**config.mk**
```make
export PLATFORM = ihp-sg13g2
export DESIGN_NAME = piggy_coin_ledger
export DESIGN_NICKNAME = d
export VERILOG_FILES = /design/src/rtl/piggy_coin_ledger.sv
export SDC_FILE = /design/constraint.sdc
export NUM_CORES = 1
export LEC_CHECK = 0
export BUFFER_PORTS_ARGS = -buffer_cell sg13g2_buf_2
export CAP_MARGIN = 15
export CELL_PAD_IN_SITES_DETAIL_PLACEMENT = 0
export CELL_PAD_IN_SITES_GLOBAL_PLACEMENT = 2
export CORE_MARGIN = 25
export CORE_UTILIZATION = 38
export DETAILED_ROUTE_END_ITERATION = 10
export GPL_TIMING_DRIVEN = 0
export PLACE_DENSITY = 0.94
export SETUP_SLACK_MARGIN = 0.3
export SLEW_MARGIN = 20
export SYNTH_ARGS = -nofsm -noshare
export SYNTH_HDL_FRONTEND = slang
export SYNTH_SLANG_ARGS = --single-unit
```
**constraint.sdc**
```tcl
create_clock -name clk -period 3.31 [get_ports clk]
set_input_delay 0.4965 -clock clk [delete_from_list [all_inputs] [get_ports clk]]
set_output_delay 0.4965 -clock clk [all_outputs]
set_load 0.03 [all_outputs]
```
**src/rtl/piggy_coin_ledger.sv**
```systemverilog
// piggy_coin_ledger: synchronizes and debounces the coin sensor, detects
// withdraw-button edges, and keeps a saturating savings balance with
// registered one-cycle status pulses for the display/output stage.
module piggy_coin_ledger #(
  parameter int BAL_W        = 12,
  parameter int DEBOUNCE_CYC = 4,
  parameter int CNT_W        = 3
) (
  input  logic             clk,
  input  logic             rst_n,
  input  logic             ena,
  input  logic             coin_in,
  input  logic [1:0]       coin_type,
  input  logic             wd_req,
  input  logic [7:0]       wd_amt,
  output logic [BAL_W-1:0] balance,
  output logic             coin_ack,
  output logic             wd_ok,
  output logic             wd_err,
  output logic             full
);

  // Arithmetic runs one bit wider than the balance so overflow is visible
  // before saturation. wd_amt is zero-extended into this width, so BAL_W
  // is expected to be at least 8.
  localparam int                BW1     = BAL_W + 1;
  localparam logic [BW1-1:0]    MAX_BAL = {1'b0, {BAL_W{1'b1}}};
  localparam logic [CNT_W-1:0]  DEB     = CNT_W'(DEBOUNCE_CYC);
  localparam logic [CNT_W-1:0]  CNT_ONE = CNT_W'(1);

  typedef enum logic [1:0] {
    ST_IDLE    = 2'd0,
    ST_QUAL_HI = 2'd1,
    ST_WAIT_LO = 2'd2
  } coin_st_e;

  // Synchronizer and edge-detect flops
  logic coin_s1_q, coin_s2_q;
  logic wd_s1_q, wd_s2_q, wd_prev_q;

  // Coin FSM
  coin_st_e         state_q, state_d;
  logic [CNT_W-1:0] cnt_q, cnt_d;
  logic [CNT_W-1:0] cnt_inc_s;
  logic             credit_s;

  // Ledger
  logic [BAL_W-1:0] balance_q, balance_d;
  logic             full_q, full_d;
  logic             coin_ack_q, coin_ack_d;
  logic             wd_ok_q, wd_ok_d;
  logic             wd_err_q, wd_err_d;
  logic             wd_rise_s, wd_accept_s, wd_reject_s;
  logic [BW1-1:0]   bal_ext_s, amt_ext_s, coin_val_s, sum_s;

  assign cnt_inc_s = cnt_q + CNT_ONE;
  assign wd_rise_s = wd_s2_q & ~wd_prev_q;

  // Two-flop synchronizers plus withdraw edge register; these track even when ena=0
  always_ff @(posedge clk or negedge rst_n) begin
    if (!rst_n) begin
      coin_s1_q <= 1'b0;
      coin_s2_q <= 1'b0;
      wd_s1_q   <= 1'b0;
      wd_s2_q   <= 1'b0;
      wd_prev_q <= 1'b0;
    end else begin
      coin_s1_q <= coin_in;
      coin_s2_q <= coin_s1_q;
      wd_s1_q   <= wd_req;
      wd_s2_q   <= wd_s1_q;
      wd_prev_q <= wd_s2_q;
    end
  end

  // Coin FSM state and debounce counter registers
  always_ff @(posedge clk or negedge rst_n) begin
    if (!rst_n) begin
      state_q <= ST_IDLE;
      cnt_q   <= '0;
    end else begin
      state_q <= state_d;
      cnt_q   <= cnt_d;
    end
  end

  // Coin FSM next state: qualify a high level, then require a qualified low before re-arming
  always_comb begin
    state_d = state_q;
    cnt_d   = cnt_q;
    if (ena) begin
      case (state_q)
        ST_IDLE: begin
          if (coin_s2_q) begin
            if (DEB == CNT_ONE) begin
              state_d = ST_WAIT_LO;
              cnt_d   = '0;
            end else begin
              state_d = ST_QUAL_HI;
              cnt_d   = CNT_ONE;
            end
          end else begin
            state_d = ST_IDLE;
            cnt_d   = cnt_q;
          end
        end
        ST_QUAL_HI: begin
          if (coin_s2_q) begin
            if (cnt_inc_s == DEB) begin
              state_d = ST_WAIT_LO;
              cnt_d   = '0;
            end else begin
              state_d = ST_QUAL_HI;
              cnt_d   = cnt_inc_s;
            end
          end else begin
            state_d = ST_IDLE;
            cnt_d   = '0;
          end
        end
        ST_WAIT_LO: begin
          if (!coin_s2_q) begin
            if (cnt_inc_s == DEB) begin
              state_d = ST_IDLE;
              cnt_d   = '0;
            end else begin
              state_d = ST_WAIT_LO;
              cnt_d   = cnt_inc_s;
            end
          end else begin
            state_d = ST_WAIT_LO;
            cnt_d   = '0;
          end
        end
        default: begin
          state_d = ST_IDLE;
          cnt_d   = '0;
        end
      endcase
    end else begin
      state_d = state_q;
      cnt_d   = cnt_q;
    end
  end

  // Coin FSM output: credit on the edge where the high level becomes qualified
  always_comb begin
    credit_s = 1'b0;
    if (ena && coin_s2_q) begin
      case (state_q)
        ST_IDLE:    credit_s = (DEB == CNT_ONE);
        ST_QUAL_HI: credit_s = (cnt_inc_s == DEB);
        ST_WAIT_LO: credit_s = 1'b0;
        default:    credit_s = 1'b0;
      endcase
    end else begin
      credit_s = 1'b0;
    end
  end

  // Ledger update: withdraw is checked against the pre-credit balance, result saturates
  always_comb begin
    bal_ext_s   = {1'b0, balance_q};
    amt_ext_s   = BW1'(wd_amt);
    wd_accept_s = 1'b0;
    wd_reject_s = 1'b0;
    case (coin_type)
      2'b00:   coin_val_s = BW1'(1);
      2'b01:   coin_val_s = BW1'(2);
      2'b10:   coin_val_s = BW1'(5);
      2'b11:   coin_val_s = BW1'(10);
      default: coin_val_s = BW1'(0);
    endcase
    if (ena && wd_rise_s) begin
      if ((wd_amt != 8'd0) && (amt_ext_s <= bal_ext_s)) begin
        wd_accept_s = 1'b1;
      end else begin
        wd_reject_s = 1'b1;
      end
    end else begin
      wd_accept_s = 1'b0;
      wd_reject_s = 1'b0;
    end
    sum_s = bal_ext_s
          - (wd_accept_s ? amt_ext_s  : BW1'(0))
          + (credit_s    ? coin_val_s : BW1'(0));
    if (sum_s > MAX_BAL) begin
      balance_d = MAX_BAL[BAL_W-1:0];
    end else begin
      balance_d = sum_s[BAL_W-1:0];
    end
    full_d     = (balance_d == MAX_BAL[BAL_W-1:0]);
    coin_ack_d = credit_s;
    wd_ok_d    = wd_accept_s;
    wd_err_d   = wd_reject_s;
  end

  // Registered ledger outputs
  always_ff @(posedge clk or negedge rst_n) begin
    if (!rst_n) begin
      balance_q  <= '0;
      full_q     <= 1'b0;
      coin_ack_q <= 1'b0;
      wd_ok_q    <= 1'b0;
      wd_err_q   <= 1'b0;
    end else begin
      balance_q  <= balance_d;
      full_q     <= full_d;
      coin_ack_q <= coin_ack_d;
      wd_ok_q    <= wd_ok_d;
      wd_err_q   <= wd_err_d;
    end
  end

  assign balance  = balance_q;
  assign full     = full_q;
  assign coin_ack = coin_ack_q;
  assign wd_ok    = wd_ok_q;
  assign wd_err   = wd_err_q;

endmodule

```
After elaboration in Yosys (flattened, before gate mapping)
Cells that the tools add are included.
{ "classes": {"n_addsub": 3, "order_cmp": 2, "div": 0, "n_reduce_logical": 7, "bitwise": 2, "n_mux": 21, "mul": 0, "eq_ne": 8, "shifts": 0} }
{ "op_table": {"columns": ["op", "n"], "rows": [
  ["$pmux W13 S4", 1],
  ["$add A13 B13 Y13", 1],
  ["$gt A13 B12 Y1 const B", 1],
  ["$mux W13", 1],
  ["$sub A12 B8 Y13", 1],
  ["$eq A12 B12 Y1 const B", 1],
  ["$le A8 B12 Y1", 1],
  ["$mux W12", 1],
  ["$mux W3", 4],
  ["$pmux W3 S3", 1],
  ["$mux W2", 4],
  ["$mux W8", 1],
  ["$reduce_bool A8 Y1", 1],
  ["$mux W1", 7],
  ["$eq A2 B2 Y1 const B", 3],
  ["$pmux W2 S3", 1],
  ["$eq A2 B1 Y1 const B", 2],
  ["$logic_not A2 Y1", 2],
  ["$add A3 B1 Y3 const B", 1],
  ["$eq A3 B3 Y1 const B", 1],
  ["$logic_and A1 B1 Y1", 3],
  ["$ne A2 B2 Y1 const B", 1],
  ["$reduce_and A2 Y1", 1],
  ["$and A1 B1 Y1", 1],
  ["$not A1 Y1", 1]
]} }
{ "totals": {"word_cells": 55, "mem_bits_ro": 0, "memories": 0, "ram_bits": 0, "in_bits": 15, "latch_bits": 0, "ff_bits": 26, "out_inout_bits": 16} }

Depth between registers and ports, before layout
Gate-level depths: netlist of the first run.
{ "depth": {"word_depth": 10, "mapped_depth": 20, "depth_no_buf": 15} }

Worst setup path after synthesis of the first run
OpenSTA, ideal clock, no wires.
{ "synth_path": {"path_type": "in2reg", "startpoint": "in wd_amt[2]", "endpoint": "reg full_q, in the netlist full", "n_path_buf": 3, "arrival_time_ns": 2.631, "path_stages": 18, "setup_time_ns": 0.120, "setup_slack_ns": 0.559, "required_ns": 3.190, "path_cell_list": "buf_4 -> xnor2_1 -> nand4_1 -> or4_1 -> and4_1 -> a21o_1 -> buf_4 -> nand2_2 -> inv_4 -> a21o_1 -> a221oi_1 -> and3_1 -> and4_1 -> buf_8 -> mux2_1 -> nand3b_1 -> a22oi_1 -> and4_1"} }
{ "synth_via": {"elab_chain_cells": 10, "word_cells_on_any_way": 11, "cone_classes": "2 x add/sub; 2 x order compare; 1 x eq/ne; 4 x mux; 2 x reduce/logical"} }
{ "synth_lines": {"columns": ["item", "line_no", "source"], "rows": [
  ["start, declared", "15", "input logic [7:0] wd_amt,"],
  ["$le A8 B12 Y1 / $reduce_bool A8 Y1 (equally long branches)", "175", "if ((wd_amt != 8'd0) && (amt_ext_s <= bal_ext_s)) begin"],
  ["$logic_and A1 B1 Y1", "175", null],
  ["$mux W1", "175", null],
  ["$mux W1", "174", "if (ena && wd_rise_s) begin"],
  ["$mux W8 (*)", "185", "- (wd_accept_s ? amt_ext_s : BW1'(0))"],
  ["$sub A12 B8 Y13 (*)", "185", null],
  ["$add A13 B13 Y13 (*)", "186", "+ (credit_s ? coin_val_s : BW1'(0));"],
  ["$gt A13 B12 Y1", "187", "if (sum_s > MAX_BAL) begin"],
  ["$mux W12 (*)", "187", null],
  ["$eq A12 B12 Y1 (*)", "192", "full_d = (balance_d == MAX_BAL[BAL_W-1:0]);"],
  ["named net full_d", "49", "logic full_q, full_d;"],
  ["end signal, assigned", "208", "full_q <= full_d;"],
  ["end, declared", "49", null]
]} }
The timed path passes the listed nets; every way through them passes the cells marked *.
A chain may end at the register's enable or synchronous reset.

Final worst setup path of the first run
{ "layout_path": {"startpoint": "in wd_amt[4]", "endpoint": "reg full_q, in the netlist full"} }
{ "layout_via": {"elab_chain_cells": 10, "word_cells_on_any_way": 11, "cone_classes": "2 x add/sub; 2 x order compare; 1 x eq/ne; 4 x mux; 2 x reduce/logical"} }
{ "layout_lines": {"columns": ["item", "line_no", "source"], "rows": [
  ["$le A8 B12 Y1 / $reduce_bool A8 Y1 (equally long branches)", "175", null],
  ["$logic_and A1 B1 Y1 (*)", "175", null],
  ["$mux W1 (*)", "175", null],
  ["$mux W1 (*)", "174", null],
  ["named net wd_accept_s", "53", "logic wd_rise_s, wd_accept_s, wd_reject_s;"],
  ["$mux W8 (*)", "185", null],
  ["$sub A12 B8 Y13 (*)", "185", null],
  ["$add A13 B13 Y13 (*)", "186", null],
  ["$gt A13 B12 Y1", "187", null],
  ["$mux W12 (*)", "187", null],
  ["$eq A12 B12 Y1 (*)", "192", null],
  ["named net full_d", "49", null]
]} }
Marked as above.

==> metrics.txt, run 1 <==
status=completed; Cells after Synth=between 400 and 500; total power=between 2 and 2.5 mW; initial core utilization=0.388; Setup TNS=0 ns; Final Hold Fails=0; commonest non-fill, non-tap cell in the layout=o21ai_1; # fillers=~870; WS Path Type=in -> reg; Avg WL per Cell=between 20 and 25 µm; Post-Route WL=around 11000 µm; Final GP Congestion=between 0.4 and 0.5; post-layout minimum cycle time=2.86 ns; Clock Skew=0.00490 ns; XOR/XNOR Fraction of Synth Area=0.0662; peak supply drop=0.00453 V; worst slew pin tran=0.271 ns; DRT antenna net count=0; die width=about 170 µm; share of post-route cells with drive strength above 1=0.154; maximum buffer depth of the clock tree=2; main combinational cell family by area after synthesis=simple AND/OR/NAND/NOR gates; latest clock arrival within the worst-skew pair=between 0.15 and 0.2 ns; HP Start=wd_s1_q; final antenna diode count=0; I/O pins=31; FF-to-FF setup slack=~0.5 ns; via-per-instance ratio=6.30; mux share of post-synthesis cell area=0.0216; worst min-delay path endpoint=wd_s2_q; CP Data Required Time=around 3.4 ns; max-fanout violation count=0; simple-gate area share of the yosys netlist=0.315; LEAKAGE=between 400 and 500 nW; Worst Hold Depth=0; count of pins over their slew limit=0; area of the multi-input gates=between 3000 and 4000 µm²; max cap viols=0; Chip Height=~170 µm; Tapcell Cnt=0; grt ovf=0; first-pass GRT wire length=about 18000 µm; Final Setup Violations=0; clock transition at the registers of the reported paths=approximately 0.050 ns; I/O Buffers=21; largest net degree at the start of global routing=9; sequential fraction of the synthesis area=0.253; Sink Count=26; syn_nets=420; Avg Cell Area, Syn=roughly 12 µm²; kind of end point of the critical path=flip-flop; Max FO, Critical Path=8; cell taking the most area after synthesis=dfrbpq_1; initial drt markers=between 100 and 150; Worst R2R Start=balance[7]; Largest register FFs=12; PwrDens=~370 nW/µm²; Core Footprint=around 13000 µm²; Final #Nets=between 400 and 500; compound-cell area share of the yosys netlist=0.225; CTS tree=built; initial antenna violation count=0; commonest non-fill, non-tap cells in the layout=o21ai_1 (51), nand2_1 (46), buf_2 (37), nor2_1 (33), buf_1 (32); die area=~27000 µm²; worst r2r path cells=20; Hold Crit Class=reg -> reg; reg2reg end=full; Seq. cell area=1270 µm²; #FFs+latches synth=26; Site Rows=30; Cell Area, Synth=5040 µm²; CTS buffer count=5; crit path DAT=between 2 and 3 ns; slew margin rel.=0.892; fmax=350 MHz; Synth area leaders=dfrbpq_1 (25%), o21ai_1 (9.2%), nand2_1 (6.6%), a21oi_1 (5.6%), xnor2_1 (5.2%); Synth top area share=0.253; Total GRT Usage=0.0573; H-tree depth=2; Synth warnings=1; Netlist cell types=32; vias=between 2k and 3k; vias in the first global route=roughly 2.9k; root buf cell=buf_4; # DRC=0; RSZ-0062 raised after global routing=false; 1st-pass router iterations=4; crit share post-route=0.863; Setup crit start kind=input pin; Synth-to-Final Area Change=12.0%; HPWL Detailed=8910 µm; number of hold buffers added after CTS=0
==> what timing repair did <==
action                                  4_1_cts  5_1_grt
pin swaps                                     6       14
resized for setup                             6       11
setup buffers                                 6       15
endpoints found under the setup margin       11        3
==> power breakdown <==
| group | internal [mW] | switching, mW |
|---|---|---|
| Combinational | 0.581 | 0.759 |
| Clock | 0.0577 | 0.0685 |
| Sequential | 0.567 | 0.0467 |
==> stage by stage <==
| stage | cells | area (µm²) | utilization | setup slack (ns) | hold WS (ns) |
|---|---|---|---|---|---|
| floorplan | 405 | 5040 | - | 0.559 | 0.184 |
| global placement | 426 | 5230 | 0.402 | 0.171 | 0.184 |
| detailed placement | 440 | 5330 | 0.410 | -0.253 | 0.196 |
| CTS | 453 | 5500 | 0.422 | 0.330 | 0.210 |
| global route | 468 | 5650 | 0.434 | 0.290 | 0.215 |
| finish | 468 | 5650 | 0.434 | 0.452 | 0.207 |
==> cells by family (layout without fill, tap and decap cells) <==
logic type,Yosys count,count (layout)
buffers and inverters,59,122
xor gates and xnor gates,23,23
DFF,26,26
AOI/OAI and AO/OA,113,113
and+or+nand+nor,178,178
muxes,6,6
==> cell type report <==
cell class / count / share of cell area
multi-input cells: 320 / 0.564
flip-flops and latches: 26 / 0.226
inverters: 25 / 0.0254
clock inverters: 2 / 0.00193
repair buffers: 56 / 0.0864
plain buffers: 34 / 0.0842
clock buffers: 5 / 0.0129
==> metal layers <==
layer / global-route usage / wire (µm) / up-vias
Metal1: - / - / 1543
Metal2: 0.151 / 6400 / 1339
Metal3: 0.0859 / 4570 / 68
Metal4: 0 / 342 / 0
Metal5: 0 / 0 / -
==> cells in the mapped netlist <==
cell type	n
xnor2_1	18
buf_8	8
and2_1	13
nor2_1	34
a21o_1	8
or3_1	3
nand3b_1	7
nor3_1	10
inv_4	1
inv_1	24
mux2_1	6
o21ai_1	51
dfrbpq_1	26
nor4_1	3
nand2_1	46
xor2_1	5
a21oi_2	2
a221oi_1	9
buf_2	10
a21oi_1	31
nand3_1	16
nor2b_1	5
a22oi_1	12
nand2_2	2
or4_1	3
and3_1	8
nand4_1	6
buf_1	7
nand2b_1	12
and4_1	3
or2_1	7
buf_4	9
==> worst max path at each step <==
stage                          from   end  slack (ns)
after floorplan           wd_amt[2]  full        0.56
after global placement    wd_amt[2]  full        0.17
after detailed placement  wd_amt[4]  full       -0.25
after CTS                 wd_amt[4]  full        0.33
after global routing       cnt_q[0]  full        0.29
final                     wd_amt[4]  full        0.45
==> critical path, cell delays in order <==
cell	delay, ns
buf_8	0.06
buf_4	0.09
xnor2_1	0.12
and3_1	0.11
a221oi_1	0.12
buf_2	0.12
or2_1	0.10
a21o_1	0.12
buf_4	0.11
nand2_2	0.09
inv_4	0.06
buf_8	0.08
buf_8	0.08
buf_8	0.07
buf_4	0.11
nand2_1	0.07
xnor2_1	0.11
nor2_2	0.11
xor2_1	0.14
nand3_1	0.10
or4_1	0.18
o21ai_1	0.11
and4_1	0.17
No activity file was read; power rests on OpenSTA's default activity.
==> inputs of run 2 (changes only) <==
Settings changed: BUFFER_PORTS_ARGS -buffer_cell sg13g2_buf_2 to unset, CORE_UTILIZATION 38 to 40, DONT_BUFFER_PORTS set to 1, PLACE_DENSITY 0.94 to 0.93.
==> run 2 against run 1 <==
Against the previous run:
- hold slack worse by 0.00094 ns
- cell count down 4.1%
- sequential power up 14%
- combinational power down 5%
- flip-flop and latch count unchanged
==> metrics.txt, run 2 (synthesized netlist as in run 1, its figures left out) <==
clock transition at the registers of the reported paths=0.05 ns; I/O Buffers=0; # fillers=~780; # placed instances=roughly 420; initial drt markers=174; first-pass GRT wire length=around 18000 µm; Worst R2R Start=balance[7]; Largest register FFs=12; CP Launch Point=wd_amt[4]; PwrDens=approximately 380 nW/µm²; Clock Power Share=0.058; die width=162 µm; Setup crit start kind=input pin; Final Setup Violations=0; post-layout minimum cycle time=2.85 ns; commonest non-fill, non-tap cells in the layout=o21ai_1 (51), nand2_1 (45), nor2_1 (33), buf_1 (32), a21oi_1 (30); Max FO, Critical Path=8; status=completed; Post-Route WL=about 11000 µm; Switch Pwr=between 0.8 and 0.9 mW; vias in the first global route=2780; Setup TNS=0 ns; non-filler cells, final=449; Seq. cell area=about 1300 µm²; final antenna diode count=0; HPWL Detailed=8720 µm; Chip Height=162 µm; Final GP Congestion=about 0.5; Hold Crit Class=reg -> reg; pre-CTS setup slack=-0.258 ns; WS Path Type=in -> reg; 1st-pass router iterations=4; CP Data Required Time=~3.4 ns; power share of the combinational group=0.607; H-tree depth=2; root buf cell=buf_4; grt ovf=0; peak supply drop=between 0.004 and 0.005 V; Synth-to-Final Area Change=9.75%; initial core utilization=0.413; max cap viols=0; kind of end point of the critical path=flip-flop; total power=roughly 2.1 mW; crit path DAT=around 2.9 ns; area of the multi-input gates=~3200 µm²; die area=26300 µm²; Worst Hold Depth=0; largest net degree at the start of global routing=27; LEAKAGE=approximately 440 nW; worst slew pin tran=0.297 ns; max-fanout violation count=0; Final Worst Setup Slack=between 0.4 and 0.5 ns; Clock Skew=0.00249 ns; via-per-instance ratio=around 6.6; crit share post-route=0.860; Seq pwr share=0.335; Core Footprint=roughly 12000 µm²; initial antenna violation count=0; HP Start=coin_s1_q; DRT antenna net count=0; CTS tree=built; sw frac=0.420; share of post-route cells with drive strength above 1=0.129; Sink Count=26; count of pins over their slew limit=0; I/O pins=31; maximum buffer depth of the clock tree=2; Pint=roughly 1.2 mW; commonest non-fill, non-tap cell in the layout=o21ai_1; # DRC=0; Total GRT Usage=0.0571; Avg WL per Cell=between 20 and 30 µm; Final #Nets=464; slew margin rel.=0.881; CTS buffer count=5; fmax=about 350 MHz; worst r2r path cells=21; Site Rows=29; Tapcell Cnt=0; RSZ-0062 raised after global routing=false; hold slack=just over 0.2 ns; vias=between 2k and 3k; number of hold buffers added after CTS=0; latest clock arrival within the worst-skew pair=~0.19 ns; Final Hold Fails=0
run 2: changes by cell type in the layout (fill, tap and decap cells not counted), moves of 2 or more:
cell | previous run | this run
buf_2 | 37 | 16
buf_8 | 10 | 14
dfrbpq_1 | 26 | 23
dfrbpq_2 | 0 | 3
buf_4 | 16 | 14
run 2: repair_timing:
item | CTS | global route
endpoints found under the hold margin | 0 | 0
pin swaps | 6 | 18
setup buffers | 7 | 20
gates resized for setup | 10 | 17
endpoints found under the setup margin | 11 | 7
run 2: power by group through the flow:
stage / Clock [mW] / Sequential, mW / Combinational [mW]
floorplan: 0 / 0.675 / 0.900
global placement: 0 / 0.706 / 1.09
detailed placement: 0 / 0.707 / 1.12
CTS: 0.127 / 0.704 / 1.16
global route: 0.139 / 0.712 / 1.41
finish: 0.122 / 0.701 / 1.27
run 2: per-layer routing:
metal   share of wire  routed length [µm]  GRT usage
Metal2           0.54                6060      0.149
Metal3           0.42                4700     0.0869
Metal4          0.047                 534          0
Metal5              0                   0          0
run 2: final timing paths:
check | end | slack (ns)
setup / recovery | full | 0.46
hold / removal | coin_s2_q | 0.21
setup reg to reg | full | 0.47
hold reg to reg | coin_s2_q | 0.21
max in group asynchronous | balance[11] | 2.88
min in group asynchronous | cnt_q[1] | 0.40
run 2: critical path, cell delays in order:
cell,delay (ns)
buf_8,0.05
buf_4,0.10
xnor2_1,0.12
nand3_1,0.16
buf_1,0.11
or3_1,0.15
a21oi_2,0.08
a21o_1,0.11
buf_8,0.09
nand2_2,0.09
inv_4,0.06
mux2_1,0.17
a221oi_1,0.16
buf_2,0.13
and3_2,0.14
buf_1,0.08
and2_1,0.08
a221oi_1,0.08
buf_2,0.12
nand3b_1,0.10
a22oi_1,0.09
and4_1,0.17
run 2: layout make-up:
type / instances / share of cell area
multi-input cells: 320 / 0.577
flip-flops and latches: 26 / 0.231
plain buffers: 34 / 0.0895
repair buffers: 37 / 0.0620
inverters: 25 / 0.0256
clock buffers: 5 / 0.0131
clock inverters: 2 / 0.00197
run 2: metrics by stage:
| stage | area [µm²] | utilization |
|---|---|---|
| 2_1_floorplan | 5040 | - |
| 3_3_place_gp | 5040 | 0.413 |
| 3_5_place_dp | 5110 | 0.419 |
| 4_1_cts | 5300 | 0.434 |
| 5_1_grt | 5530 | 0.453 |
| 6_report | 5530 | 0.453 |
==> inputs of run 3 (changes only) <==
Settings changed: CORE_UTILIZATION 40 to 36, PLACE_DENSITY 0.93 to 0.89.
Clock period 3.31 ns to 2.3 ns, I/O delays scaled along.
==> run 3 against run 2 <==
Against the previous run:
- the flow now finishes with violations (setup timing)
- via count grew 11%
- count of clock-buffer cells in the layout unchanged
- die area grew 7.6%
- sequential share of layout area is 2.2 points lower
- flip-flop and latch count stayed put
- clock skew increased by 0.0028 ns
- first-iteration DRC count up 33%
- hold slack got worse by 0.037 ns
==> metrics.txt, run 3 (synthesized netlist as in run 1, its figures left out) <==
worst slew pin tran=between 0.2 and 0.3 ns; LEAKAGE=around 480 nW; DRT antenna net count=0; Most common cell on crit path=buf_1; hold slack=around 0.17 ns; CP max stage cell=nand3_1; slew margin rel.=0.881; max cap viols=0; initial core utilization=0.378; CTS tree=built; Setup TNS=-5.43 ns; die width=around 170 µm; Core Footprint=between 10000 and 15000 µm²; peak supply drop=between 0.007 and 0.008 V; I/O pins=31; non-filler cells, final=498; Site Rows=30; PwrDens=541 nW/µm²; Final Worst Setup Slack=-0.614 ns; finished layout cell area=just over 6000 µm²; WS Path Type=in -> reg; Clock Skew=0.00532 ns; commonest non-fill, non-tap cells in the layout=buf_1 (68), o21ai_1 (51), nand2_1 (44), nor2_1 (33), inv_1 (26); Total GRT Usage=0.0605; # placed instances=415; count of pins over their slew limit=0; vias=around 3.3k; CTS buffer count=5; Avg WL per Cell=between 20 and 30 µm; Max FO, Critical Path=8; # fillers=858; final antenna diode count=0; Finished Core Util=0.460; Largest register FFs=12; RSZ-0062 raised after global routing=true; failing checks=setup timing; Chip Height=168 µm; crit-path max cell delay=~0.18 ns; CP Data Required Time=2.38 ns; Final Hold Fails=0; Post-Route WL=around 13000 µm; HPWL Detailed=approximately 8700 µm; share of post-route cells with drive strength above 1=0.165; Setup crit start kind=input pin; Final Setup Violations=13; latest clock arrival within the worst-skew pair=~0.20 ns; status=complete, but fails checks; via-per-instance ratio=6.53; # DRC=0; vias in the first global route=between 3k and 4k; kind of end point of the critical path=flip-flop; root buf cell=buf_4; I/O Buffers=0; number of hold buffers added after CTS=0; initial drt markers=232; Final #Nets=just over 500; clock transition at the registers of the reported paths=around 0.050 ns; Post-DP Area=5150 µm²; Tapcell Cnt=0; Sink Count=26; Synth-to-Final Area Change=21.7%; die area=approximately 28000 µm²; H-tree depth=2; Hold Crit Class=in -> reg; initial antenna violation count=0; max-fanout violation count=0; crit share post-route=1.27; largest net degree at the start of global routing=27; fmax=343 MHz; maximum buffer depth of the clock tree=2; Final GP Congestion=a little under 0.5; post-layout minimum cycle time=~2.9 ns; first-pass GRT wire length=20100 µm; grt ovf=0; 1st-pass router iterations=4; commonest non-fill, non-tap cell in the layout=buf_1; crit path DAT=around 3.0 ns
[run 3: area by class of cell]
cell class,instances,area [µm²],area share
flip-flops and latches,26,1290,0.210
repair buffers,86,846,0.138
inverters,25,142,0.0231
clock buffers,5,72.6,0.0118
plain buffers,34,550,0.0896
multi-input cells,320,3230,0.526
clock inverters,2,10.9,0.00177
[run 3: per-layer routing]
metal	share of wire	wire length, µm	global-route usage	vias up
Metal2	0.51	6530	0.157	1471
Metal1	-	-	-	1607
Metal5	0.000079	1	0	-
Metal4	0.080	1020	0.00300	2
Metal3	0.41	5150	0.0900	173
[run 3: where the power goes]
part / switching (mW) / internal [mW]
Sequential: 0.179 / 0.831
Combinational: 1.10 / 1.03
Clock: 0.100 / 0.0831
Total: 1.38 / 1.94
[run 3: final timing paths]
check	from	to	slack, ns	cells past startpoint
max	wd_amt[4]	balance[2]	-0.61	31
min	coin_in	coin_s1_q	0.17	0
max reg2reg	balance[7]	balance[2]	-0.61	31
min reg2reg	wd_s2_q	wd_prev_q	0.21	0
max in group asynchronous	rst_n	balance[10]	2.03	0
min in group asynchronous	rst_n	cnt_q[1]	0.25	0
[run 3: critical path: cells and delay by family]
kind / cells / cell delay (ns)
buf+inv: 22 / 1.66
compound gates: 4 / 0.30
simple gates: 4 / 0.55
xor+xnor: 1 / 0.15
[run 3: repair_timing]
| item | 4_1_cts | 5_1_grt |
|---|---|---|
| resized for setup | 45 | 12 |
| setup buffers | 67 | 9 |
| cloned | 0 | 0 |
| endpoints found under the setup margin | 14 | 13 |
| pin swaps | 34 | 15 |
[run 3: per-stage QoR]
step / worst slack, ns / power (mW)
after global routing: -0.796 / 3.57
after floorplan: -0.277 / 2.27
after CTS: -0.380 / 3.17
after detailed placement: -1.17 / 2.63
after global placement: -0.667 / 2.59
final: -0.614 / 3.32
